==> src/rtl/interfaz_memoria_datos_if.sv <==
// interfaz_memoria_datos_if: external SRAM-style bus between the data-memory responder and the memory
interface interfaz_memoria_datos_if;
  logic [15:0] o_Mem_Dir;
  logic [7:0]  o_Mem_Dato;
  logic [7:0]  i_Mem_Dato;
  logic        i_Mem_Listo;
  logic        o_Mem_Cs;
  logic        o_Mem_We;
  logic        o_Mem_Oe;
  modport master(output o_Mem_Dir, o_Mem_Dato, o_Mem_Cs, o_Mem_We, o_Mem_Oe, input i_Mem_Dato, i_Mem_Listo);
  modport slave(input o_Mem_Dir, o_Mem_Dato, o_Mem_Cs, o_Mem_We, o_Mem_Oe, output i_Mem_Dato, i_Mem_Listo);
endinterface

==> src/rtl/interfaz_memoria_datos.sv <==
// interfaz_memoria_datos: wait-stated load/store responder between the register bank and an external SRAM bus
module interfaz_memoria_datos #(
  parameter int WAIT_CYCLES = 2,
  parameter int TIMEOUT     = 64
) (
  input  logic        i_Clk,
  input  logic        i_Rst,
  input  logic        i_Valido,
  input  logic [8:0]  i_Instrucciones,
  input  logic [15:0] i_DireccionDato,
  input  logic [7:0]  i_Dato_Escritura,
  output logic [7:0]  o_Datos_Entrada,
  output logic        o_Listo,
  output logic        o_Error,
  output logic        o_Ocupado,
  interfaz_memoria_datos_if.master m_bus
);
  localparam logic [1:0] IDLE   = 2'd0;
  localparam logic [1:0] SETUP  = 2'd1;
  localparam logic [1:0] ACCESS = 2'd2;
  localparam logic [1:0] DONE   = 2'd3;
  localparam logic [7:0] WC_M1  = 8'(WAIT_CYCLES - 1);
  localparam logic [7:0] TO_M1  = 8'(TIMEOUT - 1);
  logic [1:0]  r_Estado;
  logic [7:0]  r_Cnt;
  logic        r_Err;
  logic        r_Wr;
  logic [15:0] r_Dir;
  logic [7:0]  r_Dato;
  logic [2:0]  w_Op;
  logic        w_Load;
  logic        w_Store;
  logic        w_Fin;
  logic        w_To;
  logic        w_unused;
  assign w_Op     = i_Instrucciones[8:6];
  assign w_unused = ^i_Instrucciones[5:0];
  assign w_Load   = w_Op == 3'b010;
  assign w_Store  = w_Op == 3'b011 || w_Op == 3'b100;
  // r_Cnt holds the number of ACCESS cycles already completed before the current one
  assign w_Fin    = r_Cnt >= WC_M1 && m_bus.i_Mem_Listo;
  assign w_To     = TIMEOUT != 0 && r_Cnt == TO_M1;
  always_ff @(posedge i_Clk) begin
    if (i_Rst) begin
      r_Estado        <= IDLE;
      r_Cnt           <= '0;
      r_Err           <= 1'b0;
      r_Wr            <= 1'b0;
      r_Dir           <= '0;
      r_Dato          <= '0;
      o_Datos_Entrada <= '0;
    end else begin
      case (r_Estado)
        IDLE: if (i_Valido && (w_Load || w_Store)) begin
          r_Estado <= SETUP;
          r_Dir    <= i_DireccionDato;
          r_Wr     <= w_Store;
          r_Dato   <= w_Store ? i_Dato_Escritura : r_Dato;
          r_Cnt    <= '0;
          r_Err    <= 1'b0;
        end
        SETUP: r_Estado <= ACCESS;
        ACCESS: begin
          r_Cnt <= r_Cnt + 8'(r_Cnt != 8'hFF);
          if (w_Fin) begin
            r_Estado        <= DONE;
            o_Datos_Entrada <= r_Wr ? o_Datos_Entrada : m_bus.i_Mem_Dato;
          end else if (w_To) begin
            r_Estado        <= DONE;
            r_Err           <= 1'b1;
            o_Datos_Entrada <= r_Wr ? o_Datos_Entrada : 8'hFF;
          end
        end
        default: r_Estado <= IDLE;
      endcase
    end
  end
  assign m_bus.o_Mem_Cs   = r_Estado == SETUP || r_Estado == ACCESS;
  assign m_bus.o_Mem_We   = r_Estado == ACCESS && r_Wr;
  assign m_bus.o_Mem_Oe   = r_Estado == ACCESS && !r_Wr;
  assign m_bus.o_Mem_Dir  = r_Dir;
  assign m_bus.o_Mem_Dato = r_Dato;
  assign o_Listo          = r_Estado == DONE;
  assign o_Error          = r_Estado == DONE && r_Err;
  assign o_Ocupado        = r_Estado != IDLE;
endmodule

==> src/flat_wrapper.sv <==
// flat-port wrapper written by rule: the top's interface ports become plain ports
module interfaz_memoria_datos_flat 
#(
  parameter int WAIT_CYCLES = 2,
  parameter int TIMEOUT     = 64
)
  (i_Clk, i_Rst, i_Valido, i_Instrucciones, i_DireccionDato, i_Dato_Escritura, o_Datos_Entrada, o_Listo, o_Error, o_Ocupado, m_bus_o_Mem_Dir, m_bus_o_Mem_Dato, m_bus_o_Mem_Cs, m_bus_o_Mem_We, m_bus_o_Mem_Oe, m_bus_i_Mem_Dato, m_bus_i_Mem_Listo);
  interfaz_memoria_datos_if m_bus_i ();
  input  logic i_Clk;
  input  logic i_Rst;
  input  logic i_Valido;
  input  logic [8:0] i_Instrucciones;
  input  logic [15:0] i_DireccionDato;
  input  logic [7:0] i_Dato_Escritura;
  output logic [7:0] o_Datos_Entrada;
  output logic o_Listo;
  output logic o_Error;
  output logic o_Ocupado;
  output wire logic [$bits(m_bus_i.o_Mem_Dir)-1:0] m_bus_o_Mem_Dir;
  output wire logic [$bits(m_bus_i.o_Mem_Dato)-1:0] m_bus_o_Mem_Dato;
  output wire logic [$bits(m_bus_i.o_Mem_Cs)-1:0] m_bus_o_Mem_Cs;
  output wire logic [$bits(m_bus_i.o_Mem_We)-1:0] m_bus_o_Mem_We;
  output wire logic [$bits(m_bus_i.o_Mem_Oe)-1:0] m_bus_o_Mem_Oe;
  input wire logic [$bits(m_bus_i.i_Mem_Dato)-1:0] m_bus_i_Mem_Dato;
  input wire logic [$bits(m_bus_i.i_Mem_Listo)-1:0] m_bus_i_Mem_Listo;
  assign m_bus_o_Mem_Dir = m_bus_i.o_Mem_Dir;
  assign m_bus_o_Mem_Dato = m_bus_i.o_Mem_Dato;
  assign m_bus_o_Mem_Cs = m_bus_i.o_Mem_Cs;
  assign m_bus_o_Mem_We = m_bus_i.o_Mem_We;
  assign m_bus_o_Mem_Oe = m_bus_i.o_Mem_Oe;
  assign m_bus_i.i_Mem_Dato = m_bus_i_Mem_Dato;
  assign m_bus_i.i_Mem_Listo = m_bus_i_Mem_Listo;
  interfaz_memoria_datos #(.WAIT_CYCLES(WAIT_CYCLES), .TIMEOUT(TIMEOUT)) u_core (.i_Clk(i_Clk), .i_Rst(i_Rst), .i_Valido(i_Valido), .i_Instrucciones(i_Instrucciones), .i_DireccionDato(i_DireccionDato), .i_Dato_Escritura(i_Dato_Escritura), .o_Datos_Entrada(o_Datos_Entrada), .o_Listo(o_Listo), .o_Error(o_Error), .o_Ocupado(o_Ocupado), .m_bus(m_bus_i));
endmodule
==> config.mk <==
export PLATFORM = ihp-sg13g2
export DESIGN_NAME = interfaz_memoria_datos_flat
export DESIGN_NICKNAME = d
export VERILOG_FILES = /design/src/rtl/interfaz_memoria_datos_if.sv /design/src/rtl/interfaz_memoria_datos.sv /design/src/flat_wrapper.sv
export SDC_FILE = /design/constraint.sdc
export NUM_CORES = 1
export LEC_CHECK = 0
export BUFFER_PORTS_ARGS = -buffer_cell sg13g2_buf_2
export CELL_PAD_IN_SITES_DETAIL_PLACEMENT = 1
export CELL_PAD_IN_SITES_GLOBAL_PLACEMENT = 1
export CORE_UTILIZATION = 39
export DETAILED_ROUTE_END_ITERATION = 8
export PLACE_DENSITY_LB_ADDON = 0.1
export REMOVE_ABC_BUFFERS = 1
export SYNTH_ARGS = -nofsm -noshare
export SYNTH_HDL_FRONTEND = slang
export SYNTH_SLANG_ARGS = --single-unit
export TNS_END_PERCENT = 100
==> constraint.sdc <==
create_clock -name i_Clk -period 1.3 [get_ports i_Clk]
set_input_delay 0.195 -clock i_Clk [delete_from_list [all_inputs] [get_ports i_Clk]]
set_output_delay 0.195 -clock i_Clk [all_outputs]
set_load 0.1 [all_outputs]
==> ihp-sg13g2_excerpts/config.mk <==
# From ihp-sg13g2/config.mk (excerpt)
# A value set with ?= is a default, which the design's own settings replace.
export DONT_USE_CELLS += \
sg13g2_lgcp_1 \
sg13g2_sighold \
sg13g2_slgcp_1 \
sg13g2_dfrbp_2
export IO_PLACER_V ?= Metal2
export IO_PLACER_H ?= Metal3
export MIN_ROUTING_LAYER    ?= Metal2
export MAX_ROUTING_LAYER    ?= Metal5
==> ihp-sg13g2_excerpts/tech.lef <==
# From ihp-sg13g2/lef/sg13g2_tech.lef (excerpt)
LAYER Metal2
  TYPE ROUTING ;
  DIRECTION VERTICAL ;
  PITCH 0.48 ;
  WIDTH 0.20 ;
END Metal2
LAYER Metal3
  TYPE ROUTING ;
  DIRECTION HORIZONTAL ;
  PITCH 0.42 ;
  WIDTH 0.20 ;
END Metal3
LAYER Metal4
  TYPE ROUTING ;
  DIRECTION VERTICAL ;
  PITCH 0.48 ;
  WIDTH 0.20 ;
END Metal4
LAYER Metal5
  TYPE ROUTING ;
  DIRECTION HORIZONTAL ;
  PITCH 0.42 ;
  WIDTH 0.20 ;
END Metal5
# From ihp-sg13g2/lef/sg13g2_stdcell.lef (excerpt)
SITE CoreSite
  CLASS CORE ;
  SIZE 0.48 BY 3.78 ;
END CoreSite
==> ihp-sg13g2_excerpts/setRC.tcl <==
# From ihp-sg13g2/setRC.tcl (excerpt)
# Resistance in kohm and capacitance in pF, per um of wire. Final timing uses extracted values instead.
set_layer_rc -layer Metal2 -resistance 2.53519E-03 -capacitance 1.69121E-04
set_layer_rc -layer Metal3 -resistance 1.54329E-03 -capacitance 1.82832E-04
set_layer_rc -layer Metal4 -resistance 6.31424E-04 -capacitance 1.66454E-04
set_layer_rc -layer Metal5 -resistance 6.84051E-04 -capacitance 8.57431E-05
set_wire_rc -signal -resistance 2.07259E-03 -capacitance 1.73072E-04
set_wire_rc -clock -resistance 2.48603E-03 -capacitance 1.44812E-04
==> ihp-sg13g2_excerpts/cells.lib <==
/* Parts of the Liberty data used for synthesis and timing (excerpt, values as in the source). It
   holds, for a selection of cell families, the type with the most instances after synthesis (run
   1). It also covers part of the worst setup path after layout (run 1). Some of that path's arcs
   have their delay table, with only the index points near the path's slews and loads. The other
   tables are samples, cut to their first index points. Other cells, attributes and tables are
   omitted. */
/* ihp-sg13g2/lib/sg13g2_stdcell_typ_1p20V_25C.lib */
library (sg13g2_stdcell_typ_1p20V_25C) {
  delay_model : table_lookup;
  capacitive_load_unit (1,pf);
  leakage_power_unit : "1pW";
  time_unit : "1ns";
  voltage_unit : "1V";
  input_threshold_pct_fall : 50;
  input_threshold_pct_rise : 50;
  nom_temperature : 25;
  nom_voltage : 1.2;
  output_threshold_pct_fall : 50;
  output_threshold_pct_rise : 50;
  slew_lower_threshold_pct_fall : 20;
  slew_lower_threshold_pct_rise : 20;
  slew_upper_threshold_pct_fall : 80;
  slew_upper_threshold_pct_rise : 80;
  operating_conditions (sg13g2_stdcell_typ_1p20V_25C) {
    process : 1;
    temperature : 25;
    voltage : 1.2;
  }
  lu_table_template (TIMING_DELAY_7x7ds1) {
    variable_1 : input_net_transition;
    variable_2 : total_output_net_capacitance;
  }
  power_lut_template (passive_POWER_7x1ds1) {
    variable_1 : input_transition_time;
  }
  cell (sg13g2_a21oi_1) {
    area : 9.072;
    cell_leakage_power : 114.477;
    pin (Y) {
      direction : "output";
      function : "!((A1*A2)+B1)";
    }
    pin (A1) {
      direction : "input";
      capacitance : 0.00301392;
    }
    pin (A2) {
      direction : "input";
      capacitance : 0.00304949;
    }
    pin (B1) {
      direction : "input";
      capacitance : 0.00287829;
    }
  }
  cell (sg13g2_and2_1) {
    area : 9.072;
    pin (X) {
      direction : "output";
      function : "(A*B)";
      timing () {
        related_pin : "B";
        timing_sense : positive_unate;
        timing_type : combinational;
        cell_rise (TIMING_DELAY_7x7ds1) {
          index_1 ("0.0186, 0.0966");
          index_2 ("0.001, 0.0234");
          values ( \
            "0.0708644, 0.139707", \
            "0.101782, 0.171414" \
          );
        }
      }
    }
    pin (A) {
      direction : "input";
      capacitance : 0.00254256;
    }
    pin (B) {
      direction : "input";
      capacitance : 0.00253612;
    }
  }
  cell (sg13g2_buf_1) {
    area : 7.2576;
    pin (X) {
      direction : "output";
      function : "A";
      timing () {
        related_pin : "A";
        timing_sense : positive_unate;
        timing_type : combinational;
        cell_rise (TIMING_DELAY_7x7ds1) {
          index_1 ("0.0186, 0.0966");
          index_2 ("0.001, 0.0234");
          values ( \
            "0.0497009, 0.115315", \
            "0.0829743, 0.149228" \
          );
        }
      }
    }
    pin (A) {
      direction : "input";
      capacitance : 0.00226339;
    }
  }
  cell (sg13g2_buf_4) {
    area : 14.5152;
    pin (X) {
      direction : "output";
      function : "A";
      timing () {
        related_pin : "A";
        timing_sense : positive_unate;
        timing_type : combinational;
        cell_rise (TIMING_DELAY_7x7ds1) {
          index_1 ("0.0186, 0.0966, 0.174");
          index_2 ("0.0936, 0.156");
          values ( \
            "0.146472, 0.190494", \
            "0.189354, 0.233147", \
            "0.221334, 0.264958" \
          );
        }
      }
    }
    pin (A) {
      direction : "input";
      capacitance : 0.00370215;
    }
  }
  cell (sg13g2_dfrbpq_1) {
    area : 48.9888;
    cell_leakage_power : 510.516;
    pin (Q) {
      direction : "output";
      function : "IQ";
      timing () {
        related_pin : "CLK";
        timing_sense : non_unate;
        timing_type : rising_edge;
        cell_rise (TIMING_DELAY_7x7ds1) {
          index_1 ("0.0186, 0.0966");
          index_2 ("0.001, 0.0234, 0.039, 0.0648");
          values ( \
            "0.156312, 0.221556, 0.264872, 0.336742", \
            "0.193883, 0.259702, 0.303134, 0.374646" \
          );
        }
      }
    }
    pin (CLK) {
      direction : "input";
      capacitance : 0.00276968;
      internal_power () {
        rise_power (passive_POWER_7x1ds1) {
          index_1 ("0.0186, 0.0966, 0.174");
          values ( \
            "0.0110468, 0.0106605, 0.0106869" \
          );
        }
      }
    }
    pin (D) {
      direction : "input";
      capacitance : 0.00141962;
    }
    pin (RESET_B) {
      direction : "input";
      capacitance : 0.00508666;
    }
    ff (IQ,IQN) {
      clear : "RESET_B'";
      clocked_on : "CLK";
      next_state : "D";
    }
  }
  cell (sg13g2_inv_1) {
    area : 5.4432;
    cell_leakage_power : 63.0032;
    pin (Y) {
      direction : "output";
      function : "!(A)";
    }
    pin (A) {
      direction : "input";
      capacitance : 0.00286745;
    }
  }
  cell (sg13g2_nand2_1) {
    area : 7.2576;
    cell_leakage_power : 81.2456;
    pin (Y) {
      direction : "output";
      function : "!(A*B)";
    }
    pin (A) {
      direction : "input";
      capacitance : 0.00288593;
    }
    pin (B) {
      direction : "input";
      capacitance : 0.00297812;
    }
  }
  cell (sg13g2_nor2b_2) {
    area : 12.7008;
    pin (Y) {
      direction : "output";
      function : "!(A+!B_N)";
      timing () {
        related_pin : "B_N";
        timing_sense : positive_unate;
        timing_type : combinational;
        cell_rise (TIMING_DELAY_7x7ds1) {
          index_1 ("0.0186, 0.0966, 0.174");
          index_2 ("0.001, 0.0468");
          values ( \
            "0.0785573, 0.213982", \
            "0.116584, 0.252127", \
            "0.14183, 0.278166" \
          );
        }
      }
    }
    pin (A) {
      direction : "input";
      capacitance : 0.00567165;
    }
    pin (B_N) {
      direction : "input";
      capacitance : 0.00268047;
    }
  }
}
Use of the excerpt's cells after synthesis (run 1)
{ "synth_cell_usage": {"columns": ["lib_cell", "count", "total_area_um2"], "rows": [
  ["nand2_1", 45, 326.6],
  ["dfrbpq_1", 44, 2155.5],
  ["a21oi_1", 31, 281.2],
  ["inv_1", 25, 136.1],
  ["buf_1", 5, 36.3],
  ["and2_1", 4, 36.3],
  ["buf_4", 1, 14.5],
  ["nor2b_2", 1, 12.7],
  ["types not in the excerpt (26)", 74, 831.0],
  ["all cells", 230, 3830.2]
]} }

Slew, load and delay along the final worst setup path (run 1)
Extracted parasitics: loads include the wires, and delays are computed at the effective capacitance, not at the whole load.
{ "layout_path_start": {"kind": "register to output", "launch_clock_arrival_ns": 0.2243} }
{ "layout_path_arcs": {"columns": ["lib_cell", "pins", "edge_in_out", "input_wire_delay_ns", "input_transition_ns", "fanout", "load_pF", "cell_delay_ns", "out_arrival_ns"], "rows": [
  ["dfrbpq_1", "CLK -> Q", "rise -> rise", 0.0000, 0.0428, 7, 0.0293, 0.2495, 0.4738],
  ["nor2b_2", "B_N -> Y", "rise -> rise", 0.0004, 0.1243, 3, 0.0144, 0.1653, 0.6395],
  ["buf_1", "A -> X", "rise -> rise", 0.0001, 0.0880, 1, 0.0056, 0.0929, 0.7325],
  ["and2_1", "B -> X", "rise -> rise", 0.0001, 0.0343, 1, 0.0063, 0.0934, 0.8259],
  ["buf_4", "A -> X", "rise -> rise", 0.0001, 0.0400, 1, 0.1053, 0.1655, 0.9915]
]} }
{ "layout_path_end": {"arrival_ns": 0.9931, "required_time_ns": 1.1050, "setup_slack_ns": 0.1119} }

==> summary.txt, run 1 <==
Clk pwr share: 20.1%
Post-layout min period: 1190 ps
Final Max Slew Viols: 0
Htree depth: 3
Vias post-DR: 1895
Multi-input logic area: 1440 um2
Pint: 0.00225 W
Worst setup EP type: output port
#FFs+latches synth: 44
CP arrival: 990 ps
Worst slack at placement: 50.9 ps
Status: completed
MaxCap Viol Count: 0
Metal3 WL: 3690 um
Flop pwr share: 67.0%
Total Neg Setup Slack: 0 ps
CORE AREA: 9300 um2
Synthesized area: 3830 um2
PwrDens: 554 nW/um2
WL Metal2: 4870 um
Area Growth Syn to Fin: 33.4%
Critical-path cell list: nor2b_2 -> buf_1 -> and2_1 -> buf_4
Metal4 WL: 24 um
Sequential share of the synthesized area: 56.3%
Hold_buf cts: 0
RSZ-0062 raised after global routing: no
Final setup vio count: 0
Total Routing Usage GR: 6.82%
Synth Flop Type: dfrbpq_1
Root buffer cell: buf_4
Max Fclk: 842 MHz
Largest net degree at the start of global routing: 9
Slowest CP cell: dfrbpq_1
Initial DRC count: 89
Routability cong.: 0.541
Layout Cells excl Fill: 376
Final Hold Slack: 130 ps
Clock Sinks: 44
VDD IR-drop max: 4.75 mV
Startpoint type of the worst setup path: flop
Wire per inst: 22.8 um
Dpl hpwl: 6850 um
Grt total ovfl: 0
First-pass GRT wire length: 13500 um
Die area: 18000 um2
Pins over their fanout limit: 0
Starting Density: 41.2%
CTS tree: built
Headroom to the max-slew limit: 91.0%
Synthesized instance count: 230
Combinational share of power: 12.9%
Filler cell count: 650
Crit path largest cell delay: 250 ps
Port Buffer Count: 76
CP Max Fanout: 7
Ant. Diodes: 0
Top sig layer: Metal4
Worst-Skew Late Latency: 230 ps
Mean Syn Cell Area: 16.7 um2
Detail Route Antenna Nets: 0
Final Cycle Share: 91.4%
Hold Path Class: primary input to flop
Number of global-route vias before repair: 2068
Die Wd: 134 um
Slew at the pin closest to its max-slew limit: 225 ps
Clock Skew: 4.04 ps
Die Y: 134 um
Setup ws final: 112 ps
Tapcells: 0
Layout cell share with drive strength beyond 1: 26.9%
FF+latch area: 2160 um2
Final core occ: 55.0%
Via/cell ratio: 5.04
Ys Warns: 1
Leak: 248 nW
Nets@finish: 419
Sw Ratio: 20.6%
Initial antenna violation count: 0
Dpl cells: 358
CTS Buf Count: 9
Clock-pin slew of the registers on the worst-case setup and hold paths: 50 ps
Final Hold Fails: 0
# IOs: 83
Maximum buffer depth of the clock tree: 2
Row cnt: 25
Kind of critical path: flop to output port
Worst Path Required: 1110 ps
Final WL: 8580 um
Synth unique cells: 34
Psw: 0.000583 W
DRC: 0
Pre-antenna DRT Iters: 4
[cells in the final DEF, fill, tap and decap left out, drive strengths merged, types with 4 or more instances in the layout]
cell,count
nor2,9
a221oi,11
buf,109
tiehi,44
a21oi,33
nand2,46
nand3,4
and2,4
nor3,5
inv,29
nand2b,11
dfrbpq,44
nor2b,4
[sequential cells by signal (all words and copies together) (netlist names)]
signal,flops
u_core.m_bus.o_Mem_Dato,8
u_core.r_Err,1
u_core.r_Cnt,8
u_core.o_Datos_Entrada,8
u_core.r_Wr,1
u_core.r_Estado,2
u_core.m_bus.o_Mem_Dir,16
[cells in the mapped netlist, types with 2 or more instances]
cell / number / area [um2]
dfrbpq_1: 44 / 2160
buf_1: 5 / 36.3
o21ai_1: 3 / 27.2
buf_2: 3 / 27.2
nor2_1: 9 / 65.3
a221oi_1: 11 / 160
a21oi_2: 2 / 29.0
and3_1: 3 / 38.1
and4_1: 2 / 29.0
nand2b_1: 11 / 99.8
and2_1: 4 / 36.3
a21oi_1: 31 / 281
inv_1: 25 / 136
or2_1: 2 / 18.1
nand2_1: 45 / 327
nor2b_1: 3 / 27.2
xor2_1: 2 / 29.0
nand3_1: 4 / 36.3
nand4_1: 3 / 32.7
nor3_1: 4 / 36.3
[layout make-up]
cell class,count,area share (%)
flip-flops and latches,44,42.2
multi-input cells,150,28.2
repair buffers,100,17.7
tie cells,44,6.25
inverters,25,2.66
clock buffers,9,2.56
clock inverters,4,0.426
[worst max-delay path: cells and delay by family (launching register included)]
family	cells	cell delay (ps)
flip-flops	1	250
buffers and inverters	2	260
AND/OR/NAND/NOR	2	260
[repair_timing]
action                     CTS  global route
pin swaps                    0             4
setup endpoints to repair    1            14
resized for setup            1             5
setup buffers                2             3
[layer usage]
metal	track usage [%]	vias up
Metal5	0	-
Metal4	0	0
Metal3	10.2	6
Metal2	18.0	833
Metal1	-	1056
[kinds of logic after synthesis]
group                  synth area share [%]
AO/OA/AOI/OAI                          13.6
XOR/XNOR                              0.758
buffers and inverters                  6.21
flip-flops                             56.3
multiplexers                          0.474
other                                 0.189
AND/OR/NAND/NOR                        22.5
[through the flow]
stage | area (um2) | power [W]
floorplan | 4040 | 0.00215
global placement | 4880 | 0.00227
detailed placement | 4880 | 0.00228
CTS | 5050 | 0.00285
global route | 5110 | 0.00294
finish | 5110 | 0.00283
[worst paths after layout]
kind | start | slack [ps] | cells past startpoint | end
worst max-delay path | u_core.r_Estado[1] | 110 | 4 | m_bus_o_Mem_We
worst min-delay path | i_DireccionDato[3] | 130 | 3 | u_core.m_bus.o_Mem_Dir[3]
worst max register to register | u_core.r_Estado[0] | 140 | 6 | u_core.m_bus.o_Mem_Dato[3]
worst min register to register | u_core.m_bus.o_Mem_Dir[3] | 300 | 2 | u_core.m_bus.o_Mem_Dir[3]
[power groups by stage]
stage	registers (W)	logic, W	clock network, W
3_5_place_dp	0.00192	0.000356	0
3_3_place_gp	0.00192	0.000351	0
2_1_floorplan	0.00202	0.000130	0
4_1_cts	0.00189	0.000361	0.000600
5_1_grt	0.00190	0.000391	0.000655
6_report	0.00190	0.000365	0.000569
Note: power is estimated with default switching activity, not from simulation.
==> run 2, diff against run 1 <==
--- a/config.mk
+++ b/config.mk
@@ -10,7 +10,7 @@
 export CELL_PAD_IN_SITES_GLOBAL_PLACEMENT = 1
 export CORE_UTILIZATION = 39
 export DETAILED_ROUTE_END_ITERATION = 8
-export PLACE_DENSITY_LB_ADDON = 0.1
+export PLACE_DENSITY = 0.79
 export REMOVE_ABC_BUFFERS = 1
 export SYNTH_ARGS = -nofsm -noshare
 export SYNTH_HDL_FRONTEND = slang
==> summary.txt, run 2 (same netlist as run 1, synthesis figures left out) <==
Number of global-route vias before repair: 2116 (was 2068)
Pre-antenna DRT Iters: 4 (unchanged)
Routability cong.: 0.541 (about the same)
Tapcells: 0 (unchanged)
Dpl cells: 358 (unchanged)
Max FFs per register: 16 (unchanged)
Clock Sinks: 44 (unchanged)
Metal3 GRT Util: 11.3% (was 10.2%)
Root buffer cell: buf_4 (unchanged)
Ant. Diodes: 0 (unchanged)
Headroom to the max-slew limit: 91.0% (about the same)
# IOs: 83 (unchanged)
Total Routing Usage GR: 6.76% (was 6.82%)
Initial antenna violation count: 0 (unchanged)
Kind of critical path: flop to output port (unchanged)
Post-layout min period: 1210 ps (was 1190 ps)
CTS Buf Count: 9 (unchanged)
Worst Path Required: 1110 ps (about the same)
Metal4 Use GR: 0% (unchanged)
CP arrival: 1020 ps (was 990 ps)
Slew at the pin closest to its max-slew limit: 226 ps (was 225 ps)
Final Power: 0.00283 W (about the same)
Clock Skew: 2.82 ps (was 4.04 ps)
Die Y: 134 um (unchanged)
Leak: 246 nW (was 248 nW)
PwrDens: 560 nW/um2 (was 554 nW/um2)
Max Fclk: 825 MHz (was 842 MHz)
VDD IR-drop max: 4.71 mV (was 4.75 mV)
Hold Path Class: primary input to flop (unchanged)
Final Hold Fails: 0 (unchanged)
Dpl hpwl: 6830 um (was 6850 um)
Maximum buffer depth of the clock tree: 2 (unchanged)
DRC: 0 (unchanged)
Wire per inst: 22.8 um (about the same)
Die area: 18000 um2 (unchanged)
First-pass GRT wire length: 13400 um (was 13500 um)
Layout Cells excl Fill: 371 (was 376)
CP Max Fanout: 6 (was 7)
Final setup vio count: 0 (unchanged)
Grt Metal2 use: 16.3% (was 18.0%)
Grt total ovfl: 0 (unchanged)
Filler cell count: 682 (was 650)
Hold_buf cts: 0 (unchanged)
Htree depth: 3 (unchanged)
Clock-pin slew of the registers on the worst-case setup and hold paths: 50 ps (about the same)
Starting Density: 41.2% (unchanged)
Most frequent cells in the layout: buf_2 (78), nand2_1 (45), dfrbpq_1 (44), tiehi (44), a21oi_1 (31) (unchanged)
Final Hold Slack: 135 ps (was 130 ps)
Vias post-DR: 1862 (was 1895)
CORE AREA: 9300 um2 (unchanged)
MaxCap Viol Count: 0 (unchanged)
Worst-Skew Late Latency: 230 ps (about the same)
RSZ-0062 raised after global routing: no (unchanged)
Post-CTS Setup Bufs: 0 (was 2)
Area Growth Syn to Fin: 32.1% (was 33.4%)
Status: completed (unchanged)
Final WL: 8470 um (was 8580 um)
Largest net degree at the start of global routing: 9 (unchanged)
Pins over their fanout limit: 0 (unchanged)
Row cnt: 25 (unchanged)
Layout cell share with drive strength beyond 1: 26.1% (was 26.9%)
Final core occ: 54.4% (was 55.0%)
Via/cell ratio: 5.02 (was 5.04)
Startpoint type of the worst setup path: flop (unchanged)
Worst setup EP type: output port (unchanged)
CTS tree: built (unchanged)
Commonest non-fill, non-tap cell in the layout: buf_2 (unchanged)
Port Buffer Count: 76 (unchanged)
Final Cycle Share: 93.2% (was 91.4%)
Detail Route Antenna Nets: 0 (unchanged)
Nets@finish: 414 (was 419)
Initial DRC count: 65 (was 89)
Most Crowded Layer GR: Metal2 (unchanged)
Die Wd: 134 um (unchanged)
Final Max Slew Viols: 0 (unchanged)
## run 2: cell types whose count changed in the layout (fill, tap and decap cells not counted), sizes merged
cell  previous run  this run
buf            109       104
## run 2: critical path, stage by stage, from the launching register on
cell,delay (ps)
dfrbpq_1,210
buf_1,150
xor2_1,180
buf_2,250
## run 2: layout make-up
class                           count  area (um2)  share of cell area [%]
Multi-Input combinational cell    150        1430                    28.3
Clock inverter                      4        21.8                   0.430
Sequential cell                    44        2160                    42.6
Inverter                           25         136                    2.69
Timing Repair Buffer               95         864                    17.1
Tie cell                           44         319                    6.31
Clock buffer                        9         131                    2.58
## run 2: worst paths after layout
check	startpoint	to	slack, ps	depth (start not counted)
max reg2reg	u_core.r_Cnt[1]	u_core.o_Datos_Entrada[6]	130	5
min reg2reg	u_core.r_Err	u_core.r_Err	300	2
min	i_DireccionDato[2]	u_core.m_bus.o_Mem_Dir[2]	140	3
max	u_core.r_Estado[1]	m_bus_o_Mem_Cs	90	3
## run 2: timing repair
item / 4_1_cts / 5_1_grt
endpoints found under the hold margin: 0 / 0
gates resized for setup: 0 / 3
endpoints found under the setup margin: 0 / 1
## run 2: metal layers
metal	routed length, um	vias up
Metal1	-	1040
Metal2	4520	818
Metal3	3920	4
Metal4	26	0
Metal5	0	-
## run 2: metrics by stage
stage	setup WS, ps	area [um2]	setup TNS (ps)
floorplan	-407	4040	-3730
global placement	89.7	4890	0
detailed placement	53.6	4890	0
CTS	0.183	5040	0
global route	5.61	5060	0
finish	88.4	5060	0
## run 2: where the power goes
part / switching (W) / internal [W]
Sequential: 0.0000157 / 0.00188
Clock: 0.000310 / 0.000264
Combinational: 0.000261 / 0.000104
Total: 0.000588 / 0.00224
==> run 3, diff against run 2 <==
--- a/config.mk
+++ b/config.mk
@@ -5,12 +5,12 @@
 export SDC_FILE = /design/constraint.sdc
 export NUM_CORES = 1
 export LEC_CHECK = 0
-export BUFFER_PORTS_ARGS = -buffer_cell sg13g2_buf_2
 export CELL_PAD_IN_SITES_DETAIL_PLACEMENT = 1
 export CELL_PAD_IN_SITES_GLOBAL_PLACEMENT = 1
-export CORE_UTILIZATION = 39
+export CORE_UTILIZATION = 40
 export DETAILED_ROUTE_END_ITERATION = 8
-export PLACE_DENSITY = 0.79
+export DONT_BUFFER_PORTS = 1
+export PLACE_DENSITY = 0.68
 export REMOVE_ABC_BUFFERS = 1
 export SYNTH_ARGS = -nofsm -noshare
 export SYNTH_HDL_FRONTEND = slang
==> summary.txt, run 3 (same netlist as run 1, synthesis figures left out) <==
Status: completed (unchanged)
Initial DRC count: 73 (was 65)
Vias post-DR: 1769 (was 1862)
Most frequent cells in the layout: nand2_1 (45), tiehi (44), dfrbpq_1 (43) (was buf_2 (78), nand2_1 (45), dfrbpq_1 (44), tiehi (44), a21oi_1 (31))
Max FFs per register: 16 (unchanged)
Top sig layer: Metal4 (unchanged)
Pint: 0.00222 W (was 0.00224 W)
Worst R2R Setup Slack: 100 ps (was 130 ps)
Metal3 WL: 3590 um (was 3920 um)
Worst slack at placement: 30.9 ps (was 53.6 ps)
Post-route cell area: 4790 um2 (was 5060 um2)
Clock Skew: 6.80 ps (was 2.82 ps)
Ant. Diodes: 0 (unchanged)
Die Wd: 133 um (was 134 um)
RR Startpoint: u_core.r_Cnt[2] (was u_core.r_Cnt[1])
Final setup vio count: 0 (unchanged)
DRC: 0 (unchanged)
CP Max Fanout: 8 (was 6)
Hold EP: u_core.r_Estado[1] (was u_core.m_bus.o_Mem_Dir[2])
Slowest CP cell: or4_2 (was buf_2)
# IOs: 83 (unchanged)
Wire per inst: 24.7 um (was 22.8 um)
Clock-pin slew of the registers on the worst-case setup and hold paths: 50 ps (about the same)
FF-to-FF End: u_core.o_Datos_Entrada[6] (unchanged)
CP arrival: 1290 ps (was 1020 ps)
CTS tree: built (unchanged)
Layout cell share with drive strength beyond 1: 16.0% (was 26.1%)
First-pass GRT wire length: 12400 um (was 13400 um)
Maximum buffer depth of the clock tree: 2 (unchanged)
WL Metal2: 4610 um (was 4520 um)
Final Cycle Share: 92.6% (was 93.2%)
Die Y: 133 um (was 134 um)
Hold Path Depth: 1 (was 3)
Worst Path Required: 1380 ps (was 1110 ps)
Clk pwr share: 20.3% (about the same)
Combinational share of power: 11.6% (was 12.9%)
Htree depth: 3 (unchanged)
CTS Buf Count: 9 (unchanged)
Dpl hpwl: 6370 um (was 6830 um)
Worst setup EP type: flop (was output port)
Placed cell area: 4510 um2 (was 4890 um2)
Leak: 262 nW (was 246 nW)
Final WL: 8320 um (was 8470 um)
Pins over their fanout limit: 0 (unchanged)
Metal4 WL: 116 um (was 26 um)
Setup ws final: 96.2 ps (was 88.4 ps)
Startpoint type of the worst setup path: flop (unchanged)
Pre-antenna DRT Iters: 4 (unchanged)
Crit path largest cell delay: 250 ps (about the same)
Row cnt: 25 (unchanged)
HP Start: i_Rst (was i_DireccionDato[2])
Routability cong.: 0.523 (was 0.541)
Total Routing Usage GR: 6.44% (was 6.76%)
Final Hold Fails: 0 (unchanged)
Worst-Skew Late Latency: 230 ps (about the same)
Starting Density: 41.6% (was 41.2%)
Number of global-route vias before repair: 1860 (was 2116)
Slew at the pin closest to its max-slew limit: 435 ps (was 226 ps)
Kind of critical path: flop to flop (was flop to output port)
Post-layout min period: 1200 ps (was 1210 ps)
Root buffer cell: buf_4 (unchanged)
Flop pwr share: 68.2% (was 66.8%)
CP bufs+invs: 1 (was 2)
Nets@finish: 380 (was 414)
Area Growth Syn to Fin: 25.0% (was 32.1%)
Critical-path cell list: or4_2 -> o21ai_1 -> nor3_2 -> buf_2 -> a221oi_1 (was buf_1 -> xor2_1 -> buf_2)
Reg2Reg Depth: 5 (unchanged)
Hold Path Class: primary input to flop (unchanged)
Detail Route Antenna Nets: 0 (unchanged)
MaxCap Viol Count: 0 (unchanged)
Sw Ratio: 20.1% (was 20.7%)
Final Max Slew Viols: 0 (unchanged)
Headroom to the max-slew limit: 82.7% (was 91.0%)
VDD IR-drop max: 4.09 mV (was 4.71 mV)
Commonest non-fill, non-tap cell in the layout: nand2_1 (was buf_2)
CP Launch Point: u_core.r_Cnt[2] (was u_core.r_Estado[1])
RSZ-0062 raised after global routing: no (unchanged)
Grt total ovfl: 0 (unchanged)
Port Buffer Count: 0 (was 76)
Max Fclk: 831 MHz (was 825 MHz)
Psw: 0.000557 W (was 0.000588 W)
CP top delay family: compound AO/OA/AOI/OAI gates (was buffers and inverters)
Die area: 17700 um2 (was 18000 um2)
Clock Sinks: 44 (unchanged)
Initial antenna violation count: 0 (unchanged)
CORE AREA: 9210 um2 (was 9300 um2)
PwrDens: 580 nW/um2 (was 560 nW/um2)
Tapcells: 0 (unchanged)
Via/cell ratio: 5.25 (was 5.02)
Largest net degree at the start of global routing: 39 (was 9)
[run 3: area by class of cell]
cell class	count	area [um2]
clock buffers	9	131
inverters	25	136
multi-input cells	150	1430
repair buffers	61	590
tie cells	44	319
flip-flops and latches	44	2160
fillers	653	4420
clock inverters	4	21.8
[run 3: worst max-delay path by stage]
stage	to	slack, ps	depth (start not counted)
6_report	u_core.o_Datos_Entrada[6]	100	5
5_1_grt	m_bus_o_Mem_Cs	3	3
4_1_cts	u_core.o_Datos_Entrada[6]	6	5
3_5_place_dp	u_core.o_Datos_Entrada[6]	30	5
3_3_place_gp	u_core.o_Datos_Entrada[7]	80	5
2_1_floorplan	u_core.o_Datos_Entrada[0]	-410	5
[run 3: timing repair]
action,in CTS,in global routing
gates resized for setup,0,8
setup buffers,0,6
hold buffers,0,3
hold endpoints to repair,0,7
setup endpoints to repair,0,12
[run 3: per-layer routing]
layer | GRT usage (%) | up-vias
Metal4 | 0 | 0
Metal3 | 10.1 | 12
Metal2 | 16.5 | 781
Metal1 | - | 976
Metal5 | 0 | -
[run 3: metrics by stage]
| stage | instances | setup TNS, ps | utilization [%] | hold slack, ps | total power, W |
|---|---|---|---|---|---|
| floorplan | 263 | -3730 | - | 248 | 0.00215 |
| global placement | 315 | 0 | 48.9 | 260 | 0.00222 |
| detailed placement | 315 | 0 | 48.9 | 263 | 0.00222 |
| CTS | 328 | 0 | 50.6 | 15.2 | 0.00278 |
| global route | 337 | 0 | 52.0 | -1.49 | 0.00288 |
| finish | 337 | 0 | 52.0 | 14.3 | 0.00278 |
[run 3: power by group through the flow]
stage               Clock, W  Combinational [W]  Sequential (W)
finish              0.000563           0.000321         0.00189
floorplan                  0           0.000130         0.00202
CTS                 0.000586           0.000307         0.00189
global route        0.000639           0.000345         0.00189
global placement           0           0.000303         0.00191
detailed placement         0           0.000306         0.00192
